$ cat src/rtl/game_pkg.sv
// Shared encodings for the brick game: state codes and aim angle limits.
// Used by the sequencer, renderer and physics blocks.
package game_pkg;

    localparam logic [2:0] ST_IDLE  = 3'd0;
    localparam logic [2:0] ST_SETUP = 3'd1;
    localparam logic [2:0] ST_AIM   = 3'd2;
    localparam logic [2:0] ST_PLAY  = 3'd3;
    localparam logic [2:0] ST_WIN   = 3'd4;
    localparam logic [2:0] ST_LOSE  = 3'd5;

    localparam logic [2:0] ANGLE_MIN     = 3'd0;
    localparam logic [2:0] ANGLE_MAX     = 3'd5;
    localparam logic [2:0] ANGLE_DEFAULT = 3'd4;

    // One saturating aim step toward the left (i_left=1) or right.
    function automatic logic [2:0] angle_step(
        input logic [2:0] i_angle,
        input logic       i_left
    );
        logic [2:0] r;
        r = i_angle;
        if (i_left) begin
            if (i_angle != ANGLE_MIN) r = i_angle - 3'd1;
        end else begin
            if (i_angle != ANGLE_MAX) r = i_angle + 3'd1;
        end
        return r;
    endfunction

endpackage

$ cat src/rtl/game_sequencer_btn_sync.sv
// Button conditioner: two-flop synchronizer, registered rising-edge pulse
// and a held level aligned with that pulse.
module btn_sync (
    input  logic clk,
    input  logic rst,
    input  logic i_btn,
    output logic o_rise,
    output logic o_held
);

    logic r_meta;
    logic r_sync;
    logic r_prev;
    logic r_rise;

    always_ff @(posedge clk or negedge rst) begin
        if (!rst) begin
            r_meta <= 1'b0;
            r_sync <= 1'b0;
            r_prev <= 1'b0;
            r_rise <= 1'b0;
        end else begin
            r_meta <= i_btn;
            r_sync <= r_meta;
            r_prev <= r_sync;
            r_rise <= r_sync & ~r_prev;
        end
    end

    assign o_rise = r_rise;
    assign o_held = r_prev;

endmodule

$ cat src/rtl/game_sequencer.sv
// Play controller for the brick game: buttons, frame ticks and physics
// events drive the game state, aim angle, launch, level load, lives, level.
module game_sequencer
    import game_pkg::*;
#(
    parameter int INIT_LIVES    = 3,
    parameter int REPEAT_FRAMES = 8,
    parameter int END_FRAMES    = 60,
    parameter int MAX_LEVEL     = 3
) (
    input  logic       clk,
    input  logic       rst,
    input  logic       btn_start,
    input  logic       btn_left,
    input  logic       btn_right,
    input  logic       btn_fire,
    input  logic       frame_tick,
    input  logic       ball_lost,
    input  logic [6:0] bricks_left,
    input  logic       init_ack,
    output logic [2:0] state,
    output logic [2:0] angle,
    output logic       launch,
    output logic       init_req,
    output logic [1:0] level,
    output logic [1:0] lives
);

    localparam int RW = $clog2(REPEAT_FRAMES + 1);
    localparam int EW = $clog2(END_FRAMES + 1);

    localparam logic [RW-1:0] REP_LAST   = RW'(REPEAT_FRAMES - 1);
    localparam logic [EW-1:0] END_MAX    = EW'(END_FRAMES);
    localparam logic [1:0]    LIVES_INIT = 2'(INIT_LIVES);
    localparam logic [1:0]    LEVEL_TOP  = 2'(MAX_LEVEL);

    logic w_start_rise;
    logic w_left_rise;
    logic w_right_rise;
    logic w_fire_rise;
    logic w_left_held;
    logic w_right_held;
    logic w_unused_start_held;
    logic w_unused_fire_held;

    btn_sync u_start (
        .clk    (clk),
        .rst    (rst),
        .i_btn  (btn_start),
        .o_rise (w_start_rise),
        .o_held (w_unused_start_held)
    );

    btn_sync u_left (
        .clk    (clk),
        .rst    (rst),
        .i_btn  (btn_left),
        .o_rise (w_left_rise),
        .o_held (w_left_held)
    );

    btn_sync u_right (
        .clk    (clk),
        .rst    (rst),
        .i_btn  (btn_right),
        .o_rise (w_right_rise),
        .o_held (w_right_held)
    );

    btn_sync u_fire (
        .clk    (clk),
        .rst    (rst),
        .i_btn  (btn_fire),
        .o_rise (w_fire_rise),
        .o_held (w_unused_fire_held)
    );

    logic [2:0]    r_state;
    logic [2:0]    r_angle;
    logic          r_launch;
    logic          r_init_req;
    logic [1:0]    r_level;
    logic [1:0]    r_lives;
    logic [RW-1:0] r_rep_cnt;
    logic [EW-1:0] r_end_cnt;

    logic w_both_held;
    logic w_one_held;
    logic w_end_ready;

    assign w_both_held = w_left_held & w_right_held;
    assign w_one_held  = w_left_held ^ w_right_held;
    assign w_end_ready = (r_end_cnt == END_MAX);

    always_ff @(posedge clk or negedge rst) begin
        if (!rst) begin
            r_state    <= ST_IDLE;
            r_angle    <= ANGLE_DEFAULT;
            r_launch   <= 1'b0;
            r_init_req <= 1'b0;
            r_level    <= 2'd0;
            r_lives    <= LIVES_INIT;
            r_rep_cnt  <= '0;
            r_end_cnt  <= '0;
        end else begin
            r_launch <= 1'b0;
            case (r_state)
                ST_IDLE: begin
                    if (w_start_rise) begin
                        r_state <= ST_SETUP;
                        r_lives <= LIVES_INIT;
                        r_level <= 2'd0;
                    end
                end
                ST_SETUP: begin
                    if (init_ack) begin
                        r_init_req <= 1'b0;
                        r_state    <= ST_AIM;
                        r_angle    <= ANGLE_DEFAULT;
                        r_rep_cnt  <= '0;
                    end else begin
                        r_init_req <= 1'b1;
                    end
                end
                ST_AIM: begin
                    // Fire wins over any aim input in the same cycle.
                    if (w_fire_rise) begin
                        r_launch  <= 1'b1;
                        r_state   <= ST_PLAY;
                        r_rep_cnt <= '0;
                    end else if (w_both_held) begin
                        r_rep_cnt <= '0;
                    end else if (w_left_rise | w_right_rise) begin
                        r_angle   <= angle_step(r_angle, w_left_rise);
                        r_rep_cnt <= '0;
                    end else if (w_one_held) begin
                        if (frame_tick) begin
                            if (r_rep_cnt == REP_LAST) begin
                                r_angle   <= angle_step(r_angle, w_left_held);
                                r_rep_cnt <= '0;
                            end else begin
                                r_rep_cnt <= r_rep_cnt + 1'b1;
                            end
                        end
                    end else begin
                        r_rep_cnt <= '0;
                    end
                end
                ST_PLAY: begin
                    if (bricks_left == 7'd0) begin
                        r_state   <= ST_WIN;
                        r_end_cnt <= '0;
                    end else if (ball_lost) begin
                        if (r_lives > 2'd1) begin
                            r_lives   <= r_lives - 2'd1;
                            r_state   <= ST_AIM;
                            r_angle   <= ANGLE_DEFAULT;
                            r_rep_cnt <= '0;
                        end else begin
                            r_lives   <= 2'd0;
                            r_state   <= ST_LOSE;
                            r_end_cnt <= '0;
                        end
                    end
                end
                ST_WIN, ST_LOSE: begin
                    if (frame_tick && !w_end_ready) begin
                        r_end_cnt <= r_end_cnt + 1'b1;
                    end
                    if (w_start_rise && w_end_ready) begin
                        r_state <= ST_SETUP;
                        if (r_state == ST_WIN) begin
                            r_level <= (r_level == LEVEL_TOP) ?
                                       2'd0 : r_level + 2'd1;
                        end else begin
                            r_level <= 2'd0;
                            r_lives <= LIVES_INIT;
                        end
                    end
                end
                default: begin
                    r_state    <= ST_IDLE;
                    r_angle    <= ANGLE_DEFAULT;
                    r_init_req <= 1'b0;
                    r_level    <= 2'd0;
                    r_lives    <= LIVES_INIT;
                    r_rep_cnt  <= '0;
                    r_end_cnt  <= '0;
                end
            endcase
        end
    end

    assign state    = r_state;
    assign angle    = r_angle;
    assign launch   = r_launch;
    assign init_req = r_init_req;
    assign level    = r_level;
    assign lives    = r_lives;

endmodule

$ cat config.mk
export PLATFORM = ihp-sg13g2
export DESIGN_NAME = game_sequencer
export DESIGN_NICKNAME = d
export VERILOG_FILES = /design/src/rtl/game_pkg.sv /design/src/rtl/game_sequencer_btn_sync.sv /design/src/rtl/game_sequencer.sv
export SDC_FILE = /design/constraint.sdc
export NUM_CORES = 1
export LEC_CHECK = 0
export BUFFER_PORTS_ARGS = -buffer_cell sg13g2_buf_2
export CAP_MARGIN = 20
export CELL_PAD_IN_SITES_DETAIL_PLACEMENT = 0
export CELL_PAD_IN_SITES_GLOBAL_PLACEMENT = 1
export CORE_ASPECT_RATIO = 0.6
export CORE_UTILIZATION = 45
export DETAILED_ROUTE_END_ITERATION = 12
export GPL_TIMING_DRIVEN = 0
export PLACE_DENSITY_LB_ADDON = 0.1
export SYNTH_ARGS = -nofsm -noshare
export SYNTH_HDL_FRONTEND = slang
export SYNTH_SLANG_ARGS = --single-unit
$ cat constraint.sdc
create_clock -name clk -period 1.5 [get_ports clk]
set_input_delay 0.3 -clock clk [delete_from_list [all_inputs] [get_ports clk]]
set_output_delay 0.3 -clock clk [all_outputs]
set_load 0.02 [all_outputs]
==> results of run 1 <==
## cells in the mapped netlist, drive strengths merged, types with 5 or more instances
master / instances / area share (%)
inv: 11 / 1.8
nor3: 9 / 2.4
o21ai: 29 / 7.7
a22oi: 5 / 1.6
nor2b: 9 / 2.4
nor2: 12 / 2.6
a21o: 5 / 1.9
buf: 5 / 1.5
and2: 8 / 2.1
nand2b: 9 / 2.4
nor4: 5 / 2.2
nand2: 21 / 4.5
a21oi: 11 / 2.9
dfrbpq: 38 / 55
## layout make-up
class / instances / share of cell area [%]
sequential: 38 / 46.72
multi-input combinational: 149 / 36.17
clock inverter: 2 / 0.2730
buffer: 4 / 0.7734
timing repair buffer: 49 / 11.24
inverter: 11 / 1.547
clock buffer: 9 / 3.276
## repair_timing
action | CTS | global route
setup endpoints to repair | 5 | 18
setup buffers | 3 | 8
resized for setup | 1 | 11
pin swaps | 2 | 8
## power by group through the flow
stage	registers [mW]	logic (mW)	clock network (mW)
3_3_place_gp	1.65	0.883	0
4_1_cts	1.63	0.961	0.468
5_1_grt	1.66	1.17	0.507
3_5_place_dp	1.65	0.928	0
6_report	1.64	1.05	0.448
2_1_floorplan	1.68	0.610	0
## registers in the layout (all words and copies together), names as in the netlist, 2 cells and up
register	flops
r_end_cnt	6
r_rep_cnt	4
angle	3
state	3
level	2
lives	2
## per-layer routing
layer,GRT usage [%],vias up
Metal5,0,-
Metal4,0,0
Metal3,10.54,44
Metal2,12.86,747
Metal1,-,865
## cells by family after synthesis
group / after synthesis / share of synthesized area [%]
compound gates: 54 / 15.83
xor+xnor: 1 / 0.4265
buf+inv: 16 / 3.305
flops: 38 / 54.69
mux: 1 / 0.5331
simple gates: 93 / 25.21
## how the worst max path moves through the flow
stage                              start            to  depth (start not counted)
after detailed placement        state[0]  r_rep_cnt[1]                          8
after global placement    bricks_left[6]  r_end_cnt[5]                          8
after floorplan           bricks_left[6]      state[0]                          5
after global routing            state[0]  r_rep_cnt[0]                          8
final                           state[1]  r_rep_cnt[1]                          9
after CTS                       state[0]  r_end_cnt[5]                          9
## stage by stage
stage          utilization (%)  area, µm²  instances   TNS, ns  hold slack, ns
2_1_floorplan                -       3404        203         0          0.1836
3_3_place_gp             50.77       3649        230  -0.02337          0.1843
3_5_place_dp             51.88       3729        241   -0.2785          0.1845
4_1_cts                  54.20       3896        255         0          0.1389
5_1_grt                  55.49       3988        262  -0.02839          0.1192
6_report                 55.49       3988        262         0          0.1542
==> impl.org, run 1 <==
** Status
- The run finished with clean final reports.

** Critical path
- R2r endpoint :: r_rep_cnt[1]
- Buffering stage count on the worst path with inverters included :: 4
- Top delay family on crit path :: buffers and inverters
- Crit Reg-Reg Startpoint :: state[1]
- Worst Path Class, Setup :: flip-flop to flip-flop
- Data on the critical path is required at its endpoint by 1.60 ns.
- The worst register-to-register path has a setup slack of 0.13 ns.
- Highest fanout seen on the critical path :: 8
- The slowest stage of the critical path belongs to the cell sg13g2_dfrbpq_1.
- Worst Setup End Kind :: flip-flop
- The signal on the critical path passes through buf_1, buf_2, nand3b_1, inv_2, a221oi_1, buf_2, o21ai_1, or2_1, o21ai_1.
- On the worst path, the slowest cell contributes a delay of 0.19 ns.
- The worst register-to-register path has a depth of 9.
- Crit path arrival time :: 1.46 ns
- Nature of the critical path startpoint :: flip-flop

** Job
- The tool flagged a number of max-cap violations equal to 0.

** Global routing
- First-pass GRT wire length :: 9720 µm
- The via count of the first global-routing pass is 1660.
- Remaining global-route overflow :: 0
- Global routing used 5.796% of the available tracks.
- Initial antenna violation count :: 0
- Entering global routing, the biggest net connects 9 pins.

** Place
- Routability-driven placement finished with a final weighted congestion of 0.4705.
- PortBufs :: 27
- Setup slack after placement :: -0.1038 ns
- HPWL after detailed placement :: 4526 µm

** Pwr
- Proportion of power drawn by flip-flops and latches :: 52.3%
- Final Power :: 3.145 mW
- Summed over all nets, the switching power comes to 0.9112 mW.
- Logic gate share of total power :: 33.5%
- The internal portion of the total power is 2.234 mW.
- Net Sw Frac :: 28.97%
- Worst-case vdd ir drop :: 8.653 mV
- In this run, the clock network consumes 14.3% of the power.
- For this design the static power due to leakage is 214.7 nW.
- Total power divided by cell area :: 788.7 nW/µm²

** Die
- Row generation in the floorplan step produced 17 rows.
- The floorplan step defined a die boundary enclosing 15080 µm².
- In this run the count of I/O pins placed on the die edge is 28.
- Die boundary width :: 147.3 µm
- Initial core utilization :: 47.36%
- Across the placement rows, the number of tap cells is 0.
- The die is 102.4 µm tall.
- The region available for standard cell placement spans 7187 µm².

** Clock network
- Cell chosen for the clock root :: sg13g2_buf_4
- Clock buffer depth :: 2
- The clock tree synthesis step divided the H-tree into 3 levels.
- Hold bufs inserted after CTS :: 0
- Clock-pin slew was measured on the worst setup and hold paths at 0.04 ns.
- Number of clock buffers inserted by TritonCTS :: 9
- Clock latency on the worst-skew pair :: 0.23 ns
- Clock tree from TritonCTS :: done
- Counting every sink on the clock net gives 38.

** Finish
- In the final layout, the multi-input gates occupy 1442 µm².
- The filler cells instantiated in the layout total 423.
- The final layout contains 278 nets.
- Most frequent cells in the layout :: sg13g2_dfrbpq_1 (37), sg13g2_buf_2 (31), sg13g2_o21ai_1 (29)
- The repair_antennas step left the layout with diodes totalling 0.
- Compared with the post-synthesis result, the final layout area differs by 17.16%.
- In the final layout, flip-flops and latches occupy 1863 µm².
- Ratio of cells with drive above 1 in the final layout :: 18.70%
- Leaving out fill and tap cells, the most frequent cell in the layout is sg13g2_dfrbpq_1.

** Route
- Wire length on Metal4 :: 174 µm
- Uppermost metal layer occupied by signal nets :: Metal4
- Post-detailed-routing wire length :: 6070 µm
- Wire segments on Metal3 add up to 3028 µm in the final route.
- The detail route stage leaves a number of antenna-violating nets equal to 0.
- For this run, the detailed router's first-pass iteration total came to 4.
- # DRC :: 0
- First-iteration detailed-routing DRC count :: 91
- Dividing the detail-routed wire length by the instance count gives 23.17 µm.
- After detailed routing, the number of vias per cell comes to 6.321.
- Summing over every cut layer, the via total after detailed routing is 1656.
- WL Metal2 :: 2867 µm

** STA
- Worst relative slew slack :: 89.43%
- The total count of hold-check failures in the final report was 0.
- Time the worst path needs with I/O delays and setup :: 1.366 ns
- The max-fanout violation count came to 0.
- The worst path meets setup with 0.1342 ns of slack.
- Final Cycle Share :: 91.05%
- The final count of pins violating max slew came to 0.
- Derived from the worst setup path, the maximum achievable clock frequency is 732.2 MHz.
- Worst Tran Pin Value :: 0.2650 ns
- Maximum clock skew at final layout :: 0.003091 ns
- Setup violations remaining at the end of the flow were counted as 0.

** Synthesis
- Portion of the post-synthesis area used by sequential elements :: 54.69%
- After technology mapping, the gate count stands at 203.
- Summing every instance area after synthesis gives 3404 µm².
- Synthesis Warnings :: 1
- Number of distinct library cells after synthesis :: 27
- Post-synthesis sequential element count :: 38
- Average footprint of a synthesized cell :: 16.77 µm²
- Synthesis produced a netlist with a net count of 219.
- Most used DFF post-synth :: sg13g2_dfrbpq_1

** Worst hold path
- WHS Endpoint :: u_left.r_meta
- Hold/Removal Path Class :: primary input to flip-flop
- Along the worst hold path, the cell count comes to 1.
- Min-Delay Startpoint :: btn_left
No activity file was read; power rests on OpenSTA's default activity.
==> inputs of run 2 (changes only) <==
- CORE_UTILIZATION: 45 -> 46
- SYNTH_HIERARCHICAL: unset -> 1
==> impl.org, run 2 <==
** Synthesis
- Mapped Area :: 3469 µm² (+1.9%)
- Cell types with the largest area share after synthesis :: sg13g2_dfrbpq_1 (54%), sg13g2_o21ai_1 (7.1%), sg13g2_nor2_1 (4.4%), sg13g2_a21oi_1 (4.2%), sg13g2_a21o_1 (3.3%)
- Synth area leader :: sg13g2_dfrbpq_1
- The synthesized instance count came to 206 (+1.5%).
- Number of distinct library cells after synthesis :: 33 (+22%)
- Synthesis Warnings :: 7 (+6)
- Counting instances in the post-synthesis netlist gives the leading cell types as sg13g2_dfrbpq_1 (38), sg13g2_o21ai_1 (27), sg13g2_nor2_1 (21).
- The number of synthesized register bits came to 38 (unchanged).
- The net count after synthesis was 222 (+1.4%).
- The fraction of the yosys area taken by sequential cells was 53.66% (-1.0 points).
- Among all cell types in the netlist, the one instantiated most often is sg13g2_dfrbpq_1.
- For this run, the leading register cell type out of synthesis is sg13g2_dfrbpq_1.
- The average cell area after synthesis is 16.84 µm² (+0.43%).
- Top-area cell type share of the netlist area :: 53.66% (-1.0 points)

** Place
- PortBufs :: 26 (-3.7%)
- Placer's final routability congestion estimate :: 0.4738 (+0.70%)
- HPWL after detailed placement :: 4805 µm (+6.2%)

** Route
- Antenna-violating nets left :: 0 (unchanged)
- The Metal4 wire length is 131 µm (-25%).
- First-iteration detailed-routing DRC count :: 110 (+21%)
- Routed length on Metal3 :: 2976 µm (-1.7%)
- The via density per instance came to 6.367 (+0.74%).
- The routed length per placed instance is 24.36 µm (+5.1%).
- # DRC :: 0 (unchanged)
- WL Metal2 :: 3126 µm (+9.0%)
- Routed vias :: 1630 (-1.6%)
- The final wirelength was 6235 µm (+2.7%).
- The first-pass iteration count of the detailed router came to 4 (unchanged).
- Uppermost metal layer occupied by signal nets :: Metal4

** Job
- The count of max-cap constraint violations came to 0 (unchanged).

** STA
- The largest clock skew in the final design is 0.006878 ns (+0.003787 ns).
- Maximum clock frequency :: 748.4 MHz (+2.2%)
- Setup repair after global routing missed its margin :: no
- Worst Tran Pin Value :: 0.3066 ns (+0.04157 ns)
- Number of hold-slack violations in the final timing report :: 0 (unchanged)
- The headroom to the max-slew limit was 87.77% (-1.7 points).
- Sum Neg Setup Slack :: 0 ns (unchanged)
- Pins over their fanout limit :: 0 (unchanged)
- The final clock period utilization by the worst path came to 89.08% (-2.0 points).
- The final count of pins violating max slew is 0 (unchanged).
- Endpoints failing setup :: 0 (unchanged)
- Time the worst path needs with I/O delays and setup :: 1.336 ns (-0.02960 ns)

** Global routing
- The via count of the first global-routing pass is 1619 (-2.5%).
- The global-route congestion overflow total was 0 (unchanged).
- The largest net degree at the start of global routing is 9 (unchanged).
- Initial antenna violation count :: 0 (unchanged)
- First-pass GRT wire length :: 10110 µm (+4.0%)
- The total global-route track usage came to 5.948% (+0.15 points).

** Pwr
- Standby leakage power :: 223.1 nW (+3.9%)
- The peak supply drop came to 10.34 mV (+19%).
- The power density over the cells is 748.4 nW/µm² (-5.1%).

** Finish
- The area growth from synthesis to layout is 13.65%.
- Net count of the finished layout :: 272 (-2.2%)
- The flip-flop count of the largest register after layout came to 6 (unchanged).
- Most frequent cells in the layout :: sg13g2_dfrbpq_1 (38), sg13g2_o21ai_1 (27), sg13g2_buf_2 (27)
- The number of inserted diodes is 0 (unchanged).
- The fill cell total of the finished layout is 394 (-6.9%).
- Largest regs :: r_end_cnt x6, r_rep_cnt x4
- Most common library cell in the layout ignoring fill and taps :: sg13g2_dfrbpq_1
- Final core utilization :: 54.86% (-0.63 points)
- The ratio of cells with drive above 1 in the final layout is 19.92% (+1.2 points).
- Register bank with the most flops :: r_end_cnt

** Clock network
- The number of levels in the clock H-tree came to 3 (unchanged).
- Post_cts resized :: 0 (-1)
- The number of setup buffers added after CTS came to 0 (-3).
- The CTS sink count came to 38 (unchanged).
- The number of buffers created by CTS is 9 (unchanged).
- Clock latency on the worst-skew pair :: 0.22 ns (about the same)
- Hold bufs inserted after CTS :: 0 (unchanged)
- The maximum clock insertion buffer count was 2 (unchanged).
- Clock tree from TritonCTS :: done
- The clock transition at the registers of the reported paths was 0.04 ns (about the same).
- Cell chosen for the clock root :: sg13g2_buf_4

** Critical path
- The maximum fanout count along the critical path was 8 (unchanged).
- Worst Path Class, Setup :: flip-flop to flip-flop
- Required time at the worst-slack endpoint :: 1.61 ns (about the same)
- The worst setup path is captured at a flip-flop.
- Crit path arrival time :: 1.44 ns (-0.02 ns)
- Nature of the critical path startpoint :: flip-flop

** Die
- The core region area was 7187 µm² (unchanged).
- The I/O pin count was 28 (unchanged).
- Site row count :: 17 (unchanged)
- Area enclosed by the die boundary :: 15040 µm² (-0.21%)
- Chip height :: 102.3 µm (about the same)
- The die outline width was 147.1 µm (-0.12%).
- The number of well-tap cells placed came to 0 (unchanged).
- The starting utilization of the core area came to 48.27% (+0.91 points).

** Worst hold path
- The min-delay analysis places its worst path in the category primary input to flip-flop.

** Status
- Status :: finished clean
-- run 2: changes by cell type in the layout (fill, tap and decap cells not counted), moves of 5 or more --
cell	delta
sg13g2_buf_1	-6
sg13g2_a21oi_1	+5
sg13g2_nor2b_1	-6
sg13g2_nand2_1	-8
sg13g2_nor2_1	+9
sg13g2_nand3_1	+6
-- run 2: stage by stage --
stage	setup WS, ns	total power [mW]	hold slack, ns	std cells	instance area (µm²)
floorplan	0.3497	2.217	0.1836	206	3469
global placement	0.06203	2.449	0.1839	232	3705
detailed placement	0.02436	2.494	0.1897	244	3792
CTS	0.01596	2.948	0.1525	255	3934
global route	0.03940	3.114	0.1352	256	3943
finish	0.1638	2.951	0.1645	256	3943
-- run 2: kinds of logic (layout without fill, tap and decap cells) --
| logic type | Yosys count | after routing | share of synthesized area [%] |
|---|---|---|---|
| simple gates | 88 | 88 | 23.85 |
| compound gates | 57 | 57 | 16.53 |
| flops | 38 | 38 | 53.66 |
| buf+inv | 20 | 70 | 4.603 |
| xor+xnor | 2 | 2 | 0.8368 |
| mux | 1 | 1 | 0.5230 |
-- run 2: power breakdown --
| part | switching [mW] | internal [mW] |
|---|---|---|
| clock | 0.232 | 0.224 |
| sequential | 0.0983 | 1.56 |
| combinational | 0.492 | 0.345 |
-- run 2: worst paths after layout --
check / from / slack, ns / depth (start not counted) / endpoint
setup / recovery: state[0] / 0.16 / 8 / r_rep_cnt[2]
min in group asynchronous: rst / 0.42 / 2 / lives[1]
max in group asynchronous: rst / 0.52 / 4 / u_left/r_meta
setup reg to reg: state[0] / 0.16 / 8 / r_rep_cnt[2]
hold reg to reg: u_left/r_meta / 0.20 / 0 / u_left/r_sync
hold / removal: btn_start / 0.16 / 1 / u_start/r_meta
-- run 2: worst max-delay path, cell delays in order (launching register included) --
cell,delay [ns]
sg13g2_dfrbpq_1,0.21
sg13g2_buf_4,0.11
sg13g2_buf_1,0.15
sg13g2_nor2b_2,0.17
sg13g2_a21oi_1,0.08
sg13g2_a221oi_1,0.14
sg13g2_buf_2,0.16
sg13g2_o21ai_1,0.07
sg13g2_a21o_1,0.12
-- run 2: cell type report --
type                       instances  area (µm²)  area share (%)
timing repair buffer              39       332.0           8.422
multi-input combinational        148        1448           36.72
clock buffer                       9       130.6           3.313
buffer                             6       83.46           2.117
inverter                          14       76.20           1.933
clock inverter                     2       10.89          0.2761
sequential                        38        1862           47.22
-- run 2: layer usage --
layer	global-route usage, %	vias to the layer above
Metal5	0	-
Metal4	0	0
Metal3	9.841	36
Metal2	14.48	746
Metal1	-	848
==> inputs of run 3 (changes only) <==
- GPL_TIMING_DRIVEN: 0 -> unset
- SLEW_MARGIN: unset -> 20
==> impl.org, run 3 (synthesis gave the netlist of run 2 again) <==
** Finish
- The largest registers in the layout are r_end_cnt x6, r_rep_cnt x4.
- The library cell used most frequently in the layout, excluding fill and tap cells, is sg13g2_dfrbpq_1.
- Number of fill cells :: 403 (+2.3%)
- Ratio of cells with drive above 1 in the final layout :: 18.90% (-1.0 points)
- Final core utilization :: 54.10% (-0.76 points)
- Most frequent cells in the layout :: sg13g2_dfrbpq_1 (38), sg13g2_o21ai_1 (27), sg13g2_buf_2 (27)
- From synthesis to final layout, the design area changed by 12.08%.
- The flip-flop count of the largest register after layout is 6 (unchanged).
- More flip-flops sit in one register than any other, and that register is r_end_cnt.
- Net count of the finished layout :: 270 (-0.74%)
- Final cell count without fillers :: 254 (-0.78%)
- The number of inserted diodes was 0 (unchanged).

** STA
- Time the worst path needs with I/O delays and setup :: 1.266 ns (-0.07008 ns)
- The final count of pins violating max slew was 0 (unchanged).
- Setup repair after global routing missed its margin :: no
- The number of endpoints failing setup at the final stage was 0 (unchanged).
- Final Cycle Share :: 84.41% (-4.7 points)
- The highest clock rate came to 789.8 MHz (+5.5%).
- The transition at the pin with the smallest max-transition slack came to 0.3388 ns (+0.03223 ns).
- Number of hold-slack violations in the final timing report :: 0 (unchanged)
- The max-fanout violation count came to 0 (unchanged).
- The sum of negative setup slack came to 0 ns (unchanged).
- Maximum clock skew at final layout :: 0.004701 ns (-0.002177 ns)
- Slack of the critical path :: 0.2339 ns (+0.07008 ns)
- Worst relative slew slack :: 86.49% (-1.3 points)

** Critical path
- The critical path buffer and inverter count is 3 (unchanged).
- Slowest library cell on the worst path :: sg13g2_dfrbpq_1
- Worst-path cell chain :: buf_1, buf_1, inv_1, nor2_1, and2_1, o21ai_1, o21ai_1
- Worst Setup End Kind :: flip-flop
- Maximum cell stage delay along the critical path :: 0.25 ns (+0.04 ns)
- Nature of the critical path startpoint :: flip-flop
- The data arrival time of the critical path came to 1.37 ns (-0.07 ns).
- The setup path with the least slack is of type flip-flop to flip-flop.
- Highest fanout seen on the critical path :: 7 (-1)
- Broken down by cell family, the worst path's largest delay share belongs to buffers and inverters.
- The required time of the critical path is 1.60 ns (about the same).

** Route
- Routed length on Metal3 :: 2926 µm (-1.7%)
- The number of DRC markers in iteration 0 is 142 (+29%).
- The count of vias placed by the detailed router is 1675 (+2.8%).
- The via density per instance is 6.594 (+3.6%).
- First-pass DRT Iterations :: 4 (unchanged)
- Wire length on Metal4 :: 271 µm (+110%)
- Avg WL per Cell :: 25.58 µm (+5.0%)
- The number of remaining DRC errors was 0 (unchanged).
- The post-route antenna net violation count is 0 (unchanged).
- Post-detailed-routing wire length :: 6497 µm (+4.2%)
- WL Metal2 :: 3269 µm (+4.6%)

** Die
- The number of well-tap cells placed came to 0 (unchanged).
- The starting utilization of the core area was 48.27% (unchanged).
- Die boundary width :: 147.1 µm (unchanged)
- Area enclosed by the die boundary :: 15040 µm² (unchanged)
- The core region area was 7187 µm² (unchanged).
- Top-level I/O count :: 28 (unchanged)
- Site row count :: 17 (unchanged)
- Chip height :: 102.3 µm (unchanged)

** Clock network
- Clock edge transition at the registers on the reported setup and hold paths :: 0.04 ns (about the same)
- Number of clock buffers inserted by TritonCTS :: 9 (unchanged)
- The number of setup buffers added after CTS was 0 (unchanged).
- Post_cts resized :: 0 (unchanged)
- Clock buffer depth :: 2 (unchanged)
- The total of hold buffers inserted after clock tree synthesis was 0 (unchanged).
- TritonCTS built the clock tree.
- The CTS sink count came to 38 (unchanged).
- The tree is rooted in a sg13g2_buf_4.
- The number of levels in the clock H-tree is 3 (unchanged).
- Clock latency on the worst-skew pair :: 0.23 ns (about the same)

** Pwr
- The leakage power summed over all cells came to 225.1 nW (+0.89%).
- The peak supply drop is 6.783 mV (-34%).
- The total chip power is 2.907 mW (-1.5%).
- The power density over the cells came to 747.7 nW/µm² (about the same).

** Global routing
- Metal4 GRT Util :: 0.2138% (+0.21 points)
- Initial antenna violation count :: 0 (unchanged)
- Layer carrying the most global-route usage :: Metal2
- Remaining global-route overflow :: 0 (unchanged)
- The global-route wire length before repair is 10650 µm (+5.3%).
- The Metal3 global-route usage came to 9.981% (+0.14 points).
- The largest net degree at the start of global routing was 9 (unchanged).
- The global routing Metal2 resource utilization came to 15.85% (+1.4 points).
- Vias in the first global route :: 1715 (+5.9%)
- Total routing usage reported by global routing :: 6.334% (+0.39 points)

** Place
- The routability-driven placement congestion ratio is 0.4784 (+0.97%).
- Setup slack after placement :: 0.1286 ns (+0.1043 ns)
- Number of cells after detailed placement :: 243 (-0.41%)
- The half-perimeter wire length after detailed placement came to 5116 µm (+6.5%).
- The number of buffers inserted by port buffering was 27 (+3.8%).

** Status
- The flow ran to the end, and the final reports show no timing, DRC or antenna violations.

** Job
- The count of max-cap constraint violations was 0 (unchanged).

** Worst hold path
- In this run the worst hold path is classified as primary input to flip-flop.
[run 3: changes by cell type in the layout (fill, tap and decap cells not counted), sizes merged]
cell	change
buf	-2
[run 3: report_power, final]
part           internal [mW]  switching (mW)  total (mW)
combinational          0.305           0.496       0.801
clock                  0.224           0.224       0.447
sequential              1.56          0.0990        1.66
total                   2.09           0.818        2.91
[run 3: worst paths after layout]
path	start	end	slack [ns]	cells past startpoint
min in group asynchronous	rst	u_start/r_meta	0.43	2
hold / removal	btn_start	u_start/r_meta	0.16	1
hold reg to reg	u_left/r_meta	u_left/r_sync	0.20	0
setup reg to reg	state[2]	r_end_cnt[5]	0.23	7
setup / recovery	state[2]	r_end_cnt[5]	0.23	7
max in group asynchronous	rst	r_end_cnt[3]	0.90	2
[run 3: through the flow]
stage | cell area [µm²] | hold WS (ns)
floorplan | 3469 | 0.1836
global placement | 3747 | 0.1856
detailed placement | 3747 | 0.1884
CTS | 3888 | 0.1454
global route | 3888 | 0.1265
finish | 3888 | 0.1606
[run 3: area by class of cell]
cell class	instances	area, µm²	share of cell area (%)
clock buffers	9	130.6	3.360
inverters	14	76.20	1.960
repair buffers	43	361.1	9.286
clock inverters	2	10.89	0.2800
multi-input cells	148	1448	37.24
flip-flops and latches	38	1862	47.88
[run 3: worst register-to-register path, stage delays in order, from the launching register on]
cell             delay [ns]
sg13g2_dfrbpq_1        0.25
sg13g2_buf_1           0.18
sg13g2_buf_1           0.18
sg13g2_inv_1           0.08
sg13g2_nor2_1          0.20
sg13g2_and2_1          0.15
sg13g2_o21ai_1         0.06
sg13g2_o21ai_1         0.05
[run 3: layer usage]
layer   vias to the layer above  part of all wire (%)
Metal1                      846                     -
Metal2                      768                    50
Metal3                       59                    45
Metal4                        2                   4.2
Metal5                        -                  0.45
